`config.mk`:
```
export PLATFORM = ihp-sg13g2
export DESIGN_NAME = ulisp_uart
export DESIGN_NICKNAME = d
export VERILOG_FILES = /design/src/rtl/ulisp_uart.sv
export SDC_FILE = /design/constraint.sdc
export NUM_CORES = 1
export LEC_CHECK = 0
export ABC_AREA = 0
export BUFFER_PORTS_ARGS = -buffer_cell sg13g2_buf_4
export CELL_PAD_IN_SITES_DETAIL_PLACEMENT = 0
export CELL_PAD_IN_SITES_GLOBAL_PLACEMENT = 2
export CORE_AREA = 18 18 233 236
export DETAILED_ROUTE_END_ITERATION = 16
export DIE_AREA = 0 0 251 254
export GPL_TIMING_DRIVEN = 0
export PLACE_DENSITY = 0.79
export SLEW_MARGIN = 10
export SYNTH_ARGS = -nofsm -noshare
export SYNTH_HDL_FRONTEND = slang
export SYNTH_SLANG_ARGS = --single-unit
```
`constraint.sdc`:
```
create_clock -name clk -period 1.5 [get_ports clk]
set_input_delay 0.375 -clock clk [delete_from_list [all_inputs] [get_ports clk]]
set_output_delay 0.375 -clock clk [all_outputs]
set_load 0.01 [all_outputs]
```
`src/rtl/ulisp_uart.sv`:
```
// 8N1 UART on the lisp core register bus: TX FIFO, single-entry RX buffer,
// W1C error flags and a programmable clocks-per-bit divisor.
module ulisp_uart #(
  parameter logic [6:0]  BASE_INDEX      = 7'd0,
  parameter logic [15:0] DEFAULT_DIVISOR = 16'd434,
  parameter int          TX_FIFO_DEPTH   = 8
) (
  input  logic        clk,
  input  logic        reset_n,
  input  logic [6:0]  register_index,
  input  logic        register_read,
  input  logic        register_write,
  input  logic [15:0] register_write_value,
  output logic [15:0] register_read_value,
  input  logic        uart_rx,
  output logic        uart_tx
);

  localparam int AW = $clog2(TX_FIFO_DEPTH);
  localparam int CW = AW + 1;
  localparam logic [CW-1:0] FULL_CNT = CW'(TX_FIFO_DEPTH);

  typedef enum logic [1:0] {
    TX_IDLE, TX_START, TX_DATA, TX_STOP
  } tx_state_e;

  typedef enum logic [1:0] {
    RX_IDLE, RX_START, RX_DATA, RX_STOP
  } rx_state_e;

  logic sel_stat, sel_tx, sel_rx, sel_div;
  assign sel_stat = register_index == BASE_INDEX;
  assign sel_tx   = register_index == BASE_INDEX + 7'd1;
  assign sel_rx   = register_index == BASE_INDEX + 7'd2;
  assign sel_div  = register_index == BASE_INDEX + 7'd3;

  logic [15:0] div_q, div_d, div_eff, div_m1, half_m1;
  logic [15:0] rdata_q, rdata_d;

  // Divisors below 2 would make the mid-start wait negative
  assign div_eff = (div_q < 16'd2) ? 16'd2 : div_q;
  assign div_m1  = div_eff - 16'd1;
  assign half_m1 = (div_eff >> 1) - 16'd1;

  logic [7:0]    mem_q [TX_FIFO_DEPTH];
  logic [AW-1:0] wr_ptr_q, rd_ptr_q;
  logic [CW-1:0] cnt_q, cnt_d;
  logic          push, pop, tx_full, tx_empty;

  assign tx_full  = cnt_q == FULL_CNT;
  assign tx_empty = cnt_q == '0;
  assign push     = register_write & sel_tx & ~tx_full;
  assign cnt_d    = cnt_q + CW'(push) - CW'(pop);

  tx_state_e   tx_state_q, tx_state_d;
  logic [15:0] tx_cnt_q, tx_cnt_d;
  logic [2:0]  tx_bit_q, tx_bit_d;
  logic [7:0]  tx_shift_q, tx_shift_d;
  logic        tx_q, tx_d;
  logic        tx_idle;

  assign tx_idle = tx_empty & (tx_state_q == TX_IDLE);
  assign uart_tx = tx_q;

  always_comb begin
    tx_state_d = tx_state_q;
    tx_cnt_d   = tx_cnt_q;
    tx_bit_d   = tx_bit_q;
    tx_shift_d = tx_shift_q;
    tx_d       = tx_q;
    pop        = 1'b0;
    unique case (tx_state_q)
      TX_IDLE: begin
        if (!tx_empty) begin
          pop        = 1'b1;
          tx_shift_d = mem_q[rd_ptr_q];
          tx_cnt_d   = div_m1;
          tx_state_d = TX_START;
          tx_d       = 1'b0;
        end
      end
      TX_START: begin
        if (tx_cnt_q == '0) begin
          tx_state_d = TX_DATA;
          tx_cnt_d   = div_m1;
          tx_bit_d   = 3'd0;
          tx_d       = tx_shift_q[0];
        end else begin
          tx_cnt_d = tx_cnt_q - 16'd1;
        end
      end
      TX_DATA: begin
        if (tx_cnt_q == '0) begin
          tx_cnt_d = div_m1;
          if (tx_bit_q == 3'd7) begin
            tx_state_d = TX_STOP;
            tx_d       = 1'b1;
          end else begin
            tx_bit_d   = tx_bit_q + 3'd1;
            tx_shift_d = {1'b0, tx_shift_q[7:1]};
            tx_d       = tx_shift_q[1];
          end
        end else begin
          tx_cnt_d = tx_cnt_q - 16'd1;
        end
      end
      TX_STOP: begin
        if (tx_cnt_q == '0) begin
          if (!tx_empty) begin
            pop        = 1'b1;
            tx_shift_d = mem_q[rd_ptr_q];
            tx_cnt_d   = div_m1;
            tx_state_d = TX_START;
            tx_d       = 1'b0;
          end else begin
            tx_state_d = TX_IDLE;
          end
        end else begin
          tx_cnt_d = tx_cnt_q - 16'd1;
        end
      end
      default: tx_state_d = TX_IDLE;
    endcase
  end

  logic        rx_s1_q, rx_s2_q, rx_prev_q, rx_fall;
  rx_state_e   rx_state_q, rx_state_d;
  logic [15:0] rx_cnt_q, rx_cnt_d;
  logic [2:0]  rx_bit_q, rx_bit_d;
  logic [7:0]  rx_shift_q, rx_shift_d;
  logic [7:0]  rx_byte_q, rx_byte_d;
  logic        rx_valid_q, rx_valid_d;
  logic        ovr_q, ovr_d, ferr_q, ferr_d;
  logic        stop_ok, stop_bad, ovr_set, rx_pop;

  assign rx_fall = rx_prev_q & ~rx_s2_q;
  assign rx_pop  = register_read & sel_rx;

  always_comb begin
    rx_state_d = rx_state_q;
    rx_cnt_d   = rx_cnt_q;
    rx_bit_d   = rx_bit_q;
    rx_shift_d = rx_shift_q;
    stop_ok    = 1'b0;
    stop_bad   = 1'b0;
    unique case (rx_state_q)
      RX_IDLE: begin
        if (rx_fall) begin
          rx_state_d = RX_START;
          rx_cnt_d   = half_m1;
        end
      end
      RX_START: begin
        if (rx_cnt_q == '0) begin
          if (rx_s2_q) begin
            rx_state_d = RX_IDLE;
          end else begin
            rx_state_d = RX_DATA;
            rx_cnt_d   = div_m1;
            rx_bit_d   = 3'd0;
          end
        end else begin
          rx_cnt_d = rx_cnt_q - 16'd1;
        end
      end
      RX_DATA: begin
        if (rx_cnt_q == '0) begin
          rx_shift_d = {rx_s2_q, rx_shift_q[7:1]};
          rx_cnt_d   = div_m1;
          if (rx_bit_q == 3'd7) rx_state_d = RX_STOP;
          else rx_bit_d = rx_bit_q + 3'd1;
        end else begin
          rx_cnt_d = rx_cnt_q - 16'd1;
        end
      end
      RX_STOP: begin
        if (rx_cnt_q == '0) begin
          rx_state_d = RX_IDLE;
          stop_ok    = rx_s2_q;
          stop_bad   = ~rx_s2_q;
        end else begin
          rx_cnt_d = rx_cnt_q - 16'd1;
        end
      end
      default: rx_state_d = RX_IDLE;
    endcase
  end

  // A same-edge RXDATA read frees the buffer for the incoming byte
  always_comb begin
    rx_valid_d = rx_valid_q & ~rx_pop;
    rx_byte_d  = rx_byte_q;
    ovr_set    = 1'b0;
    if (stop_ok) begin
      if (!rx_valid_q || rx_pop) begin
        rx_byte_d  = rx_shift_q;
        rx_valid_d = 1'b1;
      end else begin
        ovr_set = 1'b1;
      end
    end
    ovr_d  = (ovr_q & ~(register_write & sel_stat & register_write_value[3]))
           | ovr_set;
    ferr_d = (ferr_q & ~(register_write & sel_stat & register_write_value[4]))
           | stop_bad;
  end

  always_comb begin
    div_d = div_q;
    if (register_write && sel_div) div_d = register_write_value;
    rdata_d = '0;
    if (register_read) begin
      unique case (1'b1)
        sel_stat: rdata_d = {11'd0, ferr_q, ovr_q, rx_valid_q,
                             tx_idle, tx_full};
        sel_rx:   rdata_d = {rx_valid_q, 7'd0, rx_byte_q};
        sel_div:  rdata_d = div_q;
        default:  rdata_d = '0;
      endcase
    end
  end

  assign register_read_value = rdata_q;

  always_ff @(posedge clk) begin
    if (push) mem_q[wr_ptr_q] <= register_write_value[7:0];
  end

  always_ff @(posedge clk or negedge reset_n) begin
    if (!reset_n) begin
      wr_ptr_q   <= '0;
      rd_ptr_q   <= '0;
      cnt_q      <= '0;
      tx_state_q <= TX_IDLE;
      tx_cnt_q   <= '0;
      tx_bit_q   <= '0;
      tx_shift_q <= '0;
      tx_q       <= 1'b1;
      rx_s1_q    <= 1'b1;
      rx_s2_q    <= 1'b1;
      rx_prev_q  <= 1'b1;
      rx_state_q <= RX_IDLE;
      rx_cnt_q   <= '0;
      rx_bit_q   <= '0;
      rx_shift_q <= '0;
      rx_byte_q  <= '0;
      rx_valid_q <= 1'b0;
      ovr_q      <= 1'b0;
      ferr_q     <= 1'b0;
      div_q      <= DEFAULT_DIVISOR;
      rdata_q    <= '0;
    end else begin
      if (push) wr_ptr_q <= wr_ptr_q + AW'(1);
      if (pop)  rd_ptr_q <= rd_ptr_q + AW'(1);
      cnt_q      <= cnt_d;
      tx_state_q <= tx_state_d;
      tx_cnt_q   <= tx_cnt_d;
      tx_bit_q   <= tx_bit_d;
      tx_shift_q <= tx_shift_d;
      tx_q       <= tx_d;
      rx_s1_q    <= uart_rx;
      rx_s2_q    <= rx_s1_q;
      rx_prev_q  <= rx_s2_q;
      rx_state_q <= rx_state_d;
      rx_cnt_q   <= rx_cnt_d;
      rx_bit_q   <= rx_bit_d;
      rx_shift_q <= rx_shift_d;
      rx_byte_q  <= rx_byte_d;
      rx_valid_q <= rx_valid_d;
      ovr_q      <= ovr_d;
      ferr_q     <= ferr_d;
      div_q      <= div_d;
      rdata_q    <= rdata_d;
    end
  end

endmodule

```
==> results by group, run 1 <==
Outcome
  – Outcome: finished with violations
  – Violations in the final reports: fanout limit, setup timing

STA
  – Relative slew margins: 0.825
  – Tightest Pin Transition: between 400 and 500 ps
  – Final worst clock skew: 10.2 ps
  – Worst Hold Slack: roughly 120 ps
  – Fmax achieved: ~0.65 GHz
  – Number of slew-limit violations in the final report: 0
  – Setup-failing EPs final: 15
  – Crit path setup slack, layout: -37.4 ps
  – Pins over their fanout limit: 1
  – Min Clock Period, post-route: about 1500 ps
  – Final cycle utilization of the critical path: 1.02
  – Hold violation count in the final report: 0
  – Unrepaired setup endpoints after global routing: true

Die
  – Placement Rows: 57
  – Die width: approximately 250 um
  – Std-Cell Core Area: between 40000 and 50000 um^2
  – Well tap count: 0
  – Die extent in y: 254 um
  – Initial Util: 0.386
  – Total die area: approximately 64000 um^2
  – Num ports: 45

Critical path
  – Critical path class: reg2reg
  – Sort of element at the start of the critical path: register
  – Worst path required time: 1750 ps
  – Capturing element type of the critical path: register
  – Top fanout value on the critical path: 7
  – WP data arrival: roughly 1800 ps

Hold path
  – Path category of the worst min-delay check: in2reg

GRT
  – Number of global-route vias before repair: between 8k and 9k
  – Number of antenna violations at the first check in global routing: 0
  – Overflow left after global routing: 0
  – First-pass GRT wire length: 60700 um
  – Maximum number of pins on one net before global-route repair: 17
  – Total global routing track utilization: 0.0827

Pwr
  – Power per Cell Area: slightly above 700 nW/um^2
  – Internal power component: between 0.01 and 0.015 W
  – Switching share of power: 0.235
  – Sequential group share of total power: 0.470
  – Part of the total power dissipated in combinational logic: 0.229
  – Post-route total power: about 0.016 W
  – Net load switching power: between 0.003 and 0.004 W
  – Proportion of power drawn by the clock network: 0.301
  – Maximum vdd ir drop: roughly 0.014 V
  – Leak: around 1600 nW

Detailed routing
  – Routed Wire Length: 40700 um
  – WL/cell: between 30 and 40 um
  – Via count of the routed design: roughly 8.4k
  – Post-route DRC violation count: 0
  – Antenna violation net count after detailed routing: 0
  – Metal4 Wirelength: 963 um
  – Wl on Metal2: between 20000 and 25000 um
  – TritonRoute pass-1 iters: 5
  – Metal3 wire length: a little under 20000 um
  – DR iter-0 viols: slightly below 500
  – Number of vias per cell: 6.33

Cells and area
  – Total Nets Final: 1337
  – Inserted Diodes: 0
  – Fraction of final layout cells sized beyond drive strength 1: 0.192
  – Relative area change from synthesis to final layout: 27.0%
  – Core Util, Final: 0.490
  – Number of standard cells in the final layout excluding fillers: roughly 1.3k

Clocking
  – Root buffer selected by CTS: sg13g2_buf_8
  – Num CTS Buffers: 49
  – Number of clock sinks: roughly 180
  – Clock Path Buffers: 3
  – TritonCTS clock tree: built
  – CTS H-Tree Depth: 5
  – Later-pin clock latency in the skew report: roughly 370 ps
  – Clock Pin Slew Worst Setup and Hold Paths: ~30 ps

Placement
  – Sum of net half-perimeters after detailed placement: about 29000 um
  – Last weighted congestion value of the routability-driven placer: roughly 0.52
  – Count of port buffers added during placement: 36
  – Post-placement cell count: about 1.2k
  – Setup slack after placement: -509 ps

Synth
  – Synth Area per Inst: about 18 um^2
  – Post-synthesis cell type count: 36
  – Leading register cell type out of synthesis: sg13g2_dfrbpq_1
  – Post-synthesis sequential element count: ~180
  – Share of synthesized area occupied by flip-flops and latches: 0.492
  – Post-synthesis cell count: approximately 980
  – Synth warnings: 1
  – Post-synthesis instance area: 17800 um^2

Run
  – Max-cap violation count: 0
-- cell families after synthesis --
family / synth area share
AO/OA/AOI/OAI: 0.102
XOR/XNOR: 0.0228
buffers and inverters: 0.0647
flip-flops: 0.492
multiplexers: 0.137
other: 0.000407
AND/OR/NAND/NOR: 0.181
-- metal layers --
layer / track usage / vias up / share of wire
Metal4: 0.00134 / 9 / 0.024
Metal5: 0 / - / 0.0016
Metal2: 0.185 / 3914 / 0.49
Metal1: - / 4241 / -
Metal3: 0.147 / 197 / 0.48
-- cells in the final DEF, fill, tap and decap left out, drive strengths merged, types with 15 or more instances in the layout --
master / instances
a21oi: 46
a22oi: 25
nor2b: 17
xnor2: 20
inv: 44
nand2b: 18
nor4: 27
buf: 362
tiehi: 64
o21ai: 87
nand2: 71
mux2: 101
dfrbpq: 179
nand3: 41
a221oi: 15
nor3: 26
and2: 27
nand4: 20
nor2: 54
mux4: 16
-- state kept, by name, summed over array words and instances, names as in the netlist, 2 cells and up --
signal / cells
mem_q: 64
div_q: 16
register_read_value: 16
rx_cnt_q: 16
tx_cnt_q: 16
rx_byte_q: 8
rx_shift_q: 8
tx_shift_q: 8
cnt_q: 4
rd_ptr_q: 3
rx_bit_q: 3
tx_bit_q: 3
wr_ptr_q: 3
rx_state_q: 2
tx_state_q: 2
-- synthesized netlist by cell type, types with 6 or more instances --
cell type / instances / area, um^2
sg13g2_or3_1: 8 / 102
sg13g2_mux4_1: 16 / 610
sg13g2_buf_8: 6 / 142
sg13g2_nor2b_1: 16 / 145
sg13g2_a21o_1: 10 / 127
sg13g2_buf_2: 29 / 263
sg13g2_dfrbpq_1: 179 / 8770
sg13g2_nand2_1: 70 / 508
sg13g2_o21ai_1: 87 / 789
sg13g2_a21oi_1: 46 / 417
sg13g2_xnor2_1: 20 / 290
sg13g2_buf_4: 13 / 189
sg13g2_buf_1: 54 / 392
sg13g2_and2_1: 27 / 245
sg13g2_nor4_2: 7 / 152
sg13g2_nand2b_1: 18 / 163
sg13g2_nand3_1: 41 / 372
sg13g2_a221oi_1: 15 / 218
sg13g2_mux2_1: 101 / 1830
sg13g2_xor2_1: 8 / 116
sg13g2_a22oi_1: 25 / 271
sg13g2_or2_1: 13 / 118
sg13g2_inv_1: 31 / 169
sg13g2_nor4_1: 20 / 218
sg13g2_nor2_1: 51 / 370
sg13g2_nand4_1: 20 / 218
sg13g2_and4_1: 8 / 116
sg13g2_nor3_1: 22 / 200
-- final cells by class --
| class | count | area, um^2 |
|---|---|---|
| Fill cell | 2662 | 23600 |
| Sequential cell | 179 | 8790 |
| Multi-Input combinational cell | 671 | 8120 |
| Timing Repair Buffer | 218 | 2450 |
| Clock buffer | 49 | 1500 |
| Buffer | 95 | 1080 |
| Tie cell | 64 | 464 |
| Inverter | 31 | 169 |
| Clock inverter | 13 | 70.8 |
-- critical path, stage by stage (launching register included) --
cell             delay, ps
sg13g2_dfrbpq_1        180
sg13g2_buf_8            80
sg13g2_nor4_2          150
sg13g2_nand3_1         140
sg13g2_buf_4           120
sg13g2_buf_16           80
sg13g2_nor3_2          150
sg13g2_buf_8           140
sg13g2_buf_16           80
sg13g2_nand3_1         120
sg13g2_a21oi_2         100
sg13g2_o21ai_1          80
-- final timing paths --
kind                       slack, ps                        end  cells past startpoint               startpoint
setup reg to reg                 -40    rx_cnt_q[2]$_DFFE_PN0P_                     11  rx_cnt_q[7]$_DFFE_PN0P_
min in group asynchronous        570       div_q[8]$_DFFE_PN1P_                      3                  reset_n
setup / recovery                 -40    rx_cnt_q[2]$_DFFE_PN0P_                     11  rx_cnt_q[7]$_DFFE_PN0P_
hold / removal                   120          rx_s1_q$_DFF_PN1_                      2                  uart_rx
hold reg to reg                  200          rx_s2_q$_DFF_PN1_                      0        rx_s1_q$_DFF_PN1_
max in group asynchronous        310  tx_shift_q[3]$_DFFE_PN0P_                      5                  reset_n
-- what timing repair did --
item | in CTS | in global routing
setup buffers | 52 | 67
endpoints found under the hold margin | 0 | 0
hold buffers | 0 | 0
gates resized for setup | 80 | 83
pin swaps | 34 | 63
setup endpoints to repair | 105 | 103
-- power by group through the flow --
stage / logic [W] / clock network [W] / registers, W
2_1_floorplan: 0.00231 / 0 / 0.00748
3_3_place_gp: 0.00297 / 0 / 0.00755
3_5_place_dp: 0.00313 / 0 / 0.00755
4_1_cts: 0.00336 / 0.00487 / 0.00751
5_1_grt: 0.00396 / 0.00506 / 0.00758
6_report: 0.00366 / 0.00481 / 0.00753
-- through the flow --
step	TNS (ps)	area, um^2
finish	-272	22600
global route	-3760	22600
CTS	-63.7	21700
detailed placement	-46340	19300
global placement	-26590	18800
floorplan	-2600	18300
Power figures use the tool's default switching activity.
==> inputs of run 2 (changes only) <==
--- a/config.mk
+++ b/config.mk
@@ -11,7 +11,9 @@
 export CELL_PAD_IN_SITES_GLOBAL_PLACEMENT = 2
 export CORE_AREA = 18 18 233 236
+export CTS_CLUSTER_SIZE = 7
 export DETAILED_ROUTE_END_ITERATION = 16
 export DIE_AREA = 0 0 251 254
 export GPL_TIMING_DRIVEN = 0
+export MAX_ROUTING_LAYER = Metal4
 export PLACE_DENSITY = 0.79
 export SLEW_MARGIN = 10
==> constraint.sdc (replaced) <==
create_clock -name clk -period 1.5 [get_ports clk]
set_input_delay 0.075 -clock clk [delete_from_list [all_inputs] [get_ports clk]]
set_output_delay 0.075 -clock clk [all_outputs]
set_load 0.01 [all_outputs]
==> results by group, run 2 (synthesized netlist as in run 1, its figures left out) <==
Critical path
  – Worst Setup SP: rx_cnt_q[4]$_DFFE_PN0P_
  – Sort of element at the start of the critical path: register
  – Capturing element type of the critical path: register
  – Register-to-Register Path Depth: 10 (-1)
  – Critical path class: reg2reg
  – Launching point of the worst reg2reg path: rx_cnt_q[4]$_DFFE_PN0P_
  – WP data arrival: 1740 ps (-50 ps)
  – Top fanout value on the critical path: 7 (unchanged)
  – Worst path required time: 1760 ps (about the same)

STA
  – Tightest Pin Transition: 397 ps (-40.9 ps)
  – Worst Hold Slack: 22.8 ps (-95.9 ps)
  – Final setup TNS: 0 ps (+272 ps)
  – Final worst clock skew: 6.02 ps (-4.20 ps)
  – Hold violation count in the final report: 0 (unchanged)
  – Fmax achieved: 0.674 GHz (+3.7%)
  – Number of slew-limit violations in the final report: 0 (unchanged)
  – Unrepaired setup endpoints after global routing: true
  – Final cycle utilization of the critical path: 0.989 (-0.0361)
  – Pins over their fanout limit: 1 (unchanged)
  – Crit path setup slack, layout: 16.8 ps (+54.2 ps)
  – Setup-failing EPs final: 0 (-15)
  – Relative slew margins: 0.842 (+0.0163)
  – Min Clock Period, post-route: 1480 ps (-54.2 ps)

Pwr
  – Post-route total power: 0.0160 W (-0.27%)
  – Leak: 1620 nW (-0.27%)
  – Power per Cell Area: 700 nW/um^2 (-0.99%)
  – Maximum vdd ir drop: 0.00551 V (-61%)

Placement
  – Count of port buffers added during placement: 36 (unchanged)
  – Setup slack after placement: -565 ps (-56.2 ps)
  – Sum of net half-perimeters after detailed placement: 29400 um (-0.39%)
  – Last weighted congestion value of the routability-driven placer: 0.638 (+23%)
  – Post-DP Area: 19300 um^2 (about the same)

GRT
  – First-pass GRT wire length: 61100 um (+0.80%)
  – Number of antenna violations at the first check in global routing: 0 (unchanged)
  – Maximum number of pins on one net before global-route repair: 17 (unchanged)
  – Overflow left after global routing: 0 (unchanged)
  – Number of global-route vias before repair: 8676 (+1.2%)
  – Total global routing track utilization: 0.115 (+0.0320)

Cells and area
  – Inserted Diodes: 0 (unchanged)
  – Final instance area: 22800 um^2 (+0.73%)
  – Largest Register: mem_q
  – Most frequent standard cell in the layout excluding fill and tap cells: sg13g2_buf_1
  – Flip-flop count of the largest register after layout: 64 (unchanged)
  – Total Nets Final: 1347 (+0.75%)
  – Relative area change from synthesis to final layout: 28.0%
  – Commonest cells after routing, fill and taps aside: sg13g2_buf_1 (174), sg13g2_dfrbpq_1 (163), sg13g2_mux2_1 (101)
  – Fraction of final layout cells sized beyond drive strength 1: 0.182 (-0.00971)
  – Number of fill cells: 2636 (-0.98%)

Die
  – Total die area: 63800 um^2 (unchanged)
  – Std-Cell Core Area: 46200 um^2 (unchanged)
  – Num ports: 45 (unchanged)
  – Well tap count: 0 (unchanged)
  – Initial Util: 0.386 (unchanged)
  – Die extent in y: 254 um (unchanged)
  – Placement Rows: 57 (unchanged)
  – Die width: 251 um (unchanged)

Detailed routing
  – Antenna violation net count after detailed routing: 0 (unchanged)
  – Via count of the routed design: 8273 (-1.1%)
  – Post-route DRC violation count: 0 (unchanged)
  – DR iter-0 viols: 430 (-11%)
  – Number of vias per cell: 6.22 (-1.8%)
  – WL/cell: 30.5 um (-1.0%)
  – Routed Wire Length: 40600 um (-0.27%)
  – TritonRoute pass-1 iters: 5 (unchanged)

Hold path
  – Path category of the worst min-delay check: in2reg
  – Hold path startpoint: register_index[1]
  – Number of cells traversed by the worst hold path: 5 (+3)

Clocking
  – Num CTS Buffers: 49 (unchanged)
  – Later-pin clock latency in the skew report: 370 ps (about the same)
  – Root buffer selected by CTS: sg13g2_buf_8
  – CTS H-Tree Depth: 5 (unchanged)
  – Number of clock sinks: 179 (unchanged)
  – Clock Pin Slew Worst Setup and Hold Paths: 30 ps (about the same)
  – Clock Path Buffers: 3 (unchanged)
  – TritonCTS clock tree: built

Outcome
  – Outcome: finished with violations
  – Violations in the final reports: fanout limit

Run
  – Max-cap violation count: 0 (unchanged)
## run 2: worst paths after layout
| kind | to | slack, ps |
|---|---|---|
| min | register_read_value[5]$_DFF_PN0_ | 20 |
| max in group asynchronous | tx_shift_q[4]$_DFFE_PN0P_ | 830 |
| min in group asynchronous | wr_ptr_q[0]$_DFFE_PN0P_ | 160 |
| max reg2reg | ovr_q$_DFF_PN0_ | 20 |
| min reg2reg | rx_s2_q$_DFF_PN1_ | 200 |
| max | ovr_q$_DFF_PN0_ | 20 |
## run 2: worst max-delay path: stages, from the launching register on
cell	delay, ps
sg13g2_dfrbpq_2	200
sg13g2_nor4_2	190
sg13g2_and3_2	200
sg13g2_nand3_1	90
sg13g2_buf_2	110
sg13g2_buf_8	90
sg13g2_nor3_2	130
sg13g2_buf_1	110
sg13g2_buf_1	80
sg13g2_buf_1	80
sg13g2_a21o_1	100
## run 2: area by class of cell
class                      instances  area [um^2]  share of cell area
timing repair buffer             232         2690               0.118
buffer                            91         1010              0.0443
multi-input combinational        671         8100               0.355
tie                               64          464              0.0204
sequential                       179         8800               0.386
clock buffer                      49         1500              0.0660
inverter                          31          169             0.00740
clock inverter                    13         70.8             0.00310
## run 2: per-stage QoR
stage | std cells | utilization
2_1_floorplan | 1047 | -
3_3_place_gp | 1083 | 0.407
3_5_place_dp | 1149 | 0.417
4_1_cts | 1274 | 0.474
5_1_grt | 1330 | 0.493
6_report | 1330 | 0.493
## run 2: power breakdown
part	switching (W)	total, W	internal (W)
Sequential	0.000303	0.00755	0.00725
Combinational	0.00181	0.00359	0.00178
Clock	0.00163	0.00482	0.00319
## run 2: per-layer routing
| layer | up-vias | track usage | wire (um) |
|---|---|---|---|
| Metal1 | 4256 | - | - |
| Metal2 | 3863 | 0.187 | 19900 |
| Metal3 | 154 | 0.148 | 19700 |
| Metal4 | 0 | 0.00127 | 958 |
| Metal5 | - | - | 0 |
## run 2: timing repair
| action | CTS | global route |
|---|---|---|
| setup buffers | 48 | 67 |
| hold buffers | 21 | 0 |
| resized for setup | 78 | 81 |
| setup endpoints to repair | 100 | 103 |
| pin swaps | 31 | 44 |
| hold endpoints to repair | 20 | 0 |
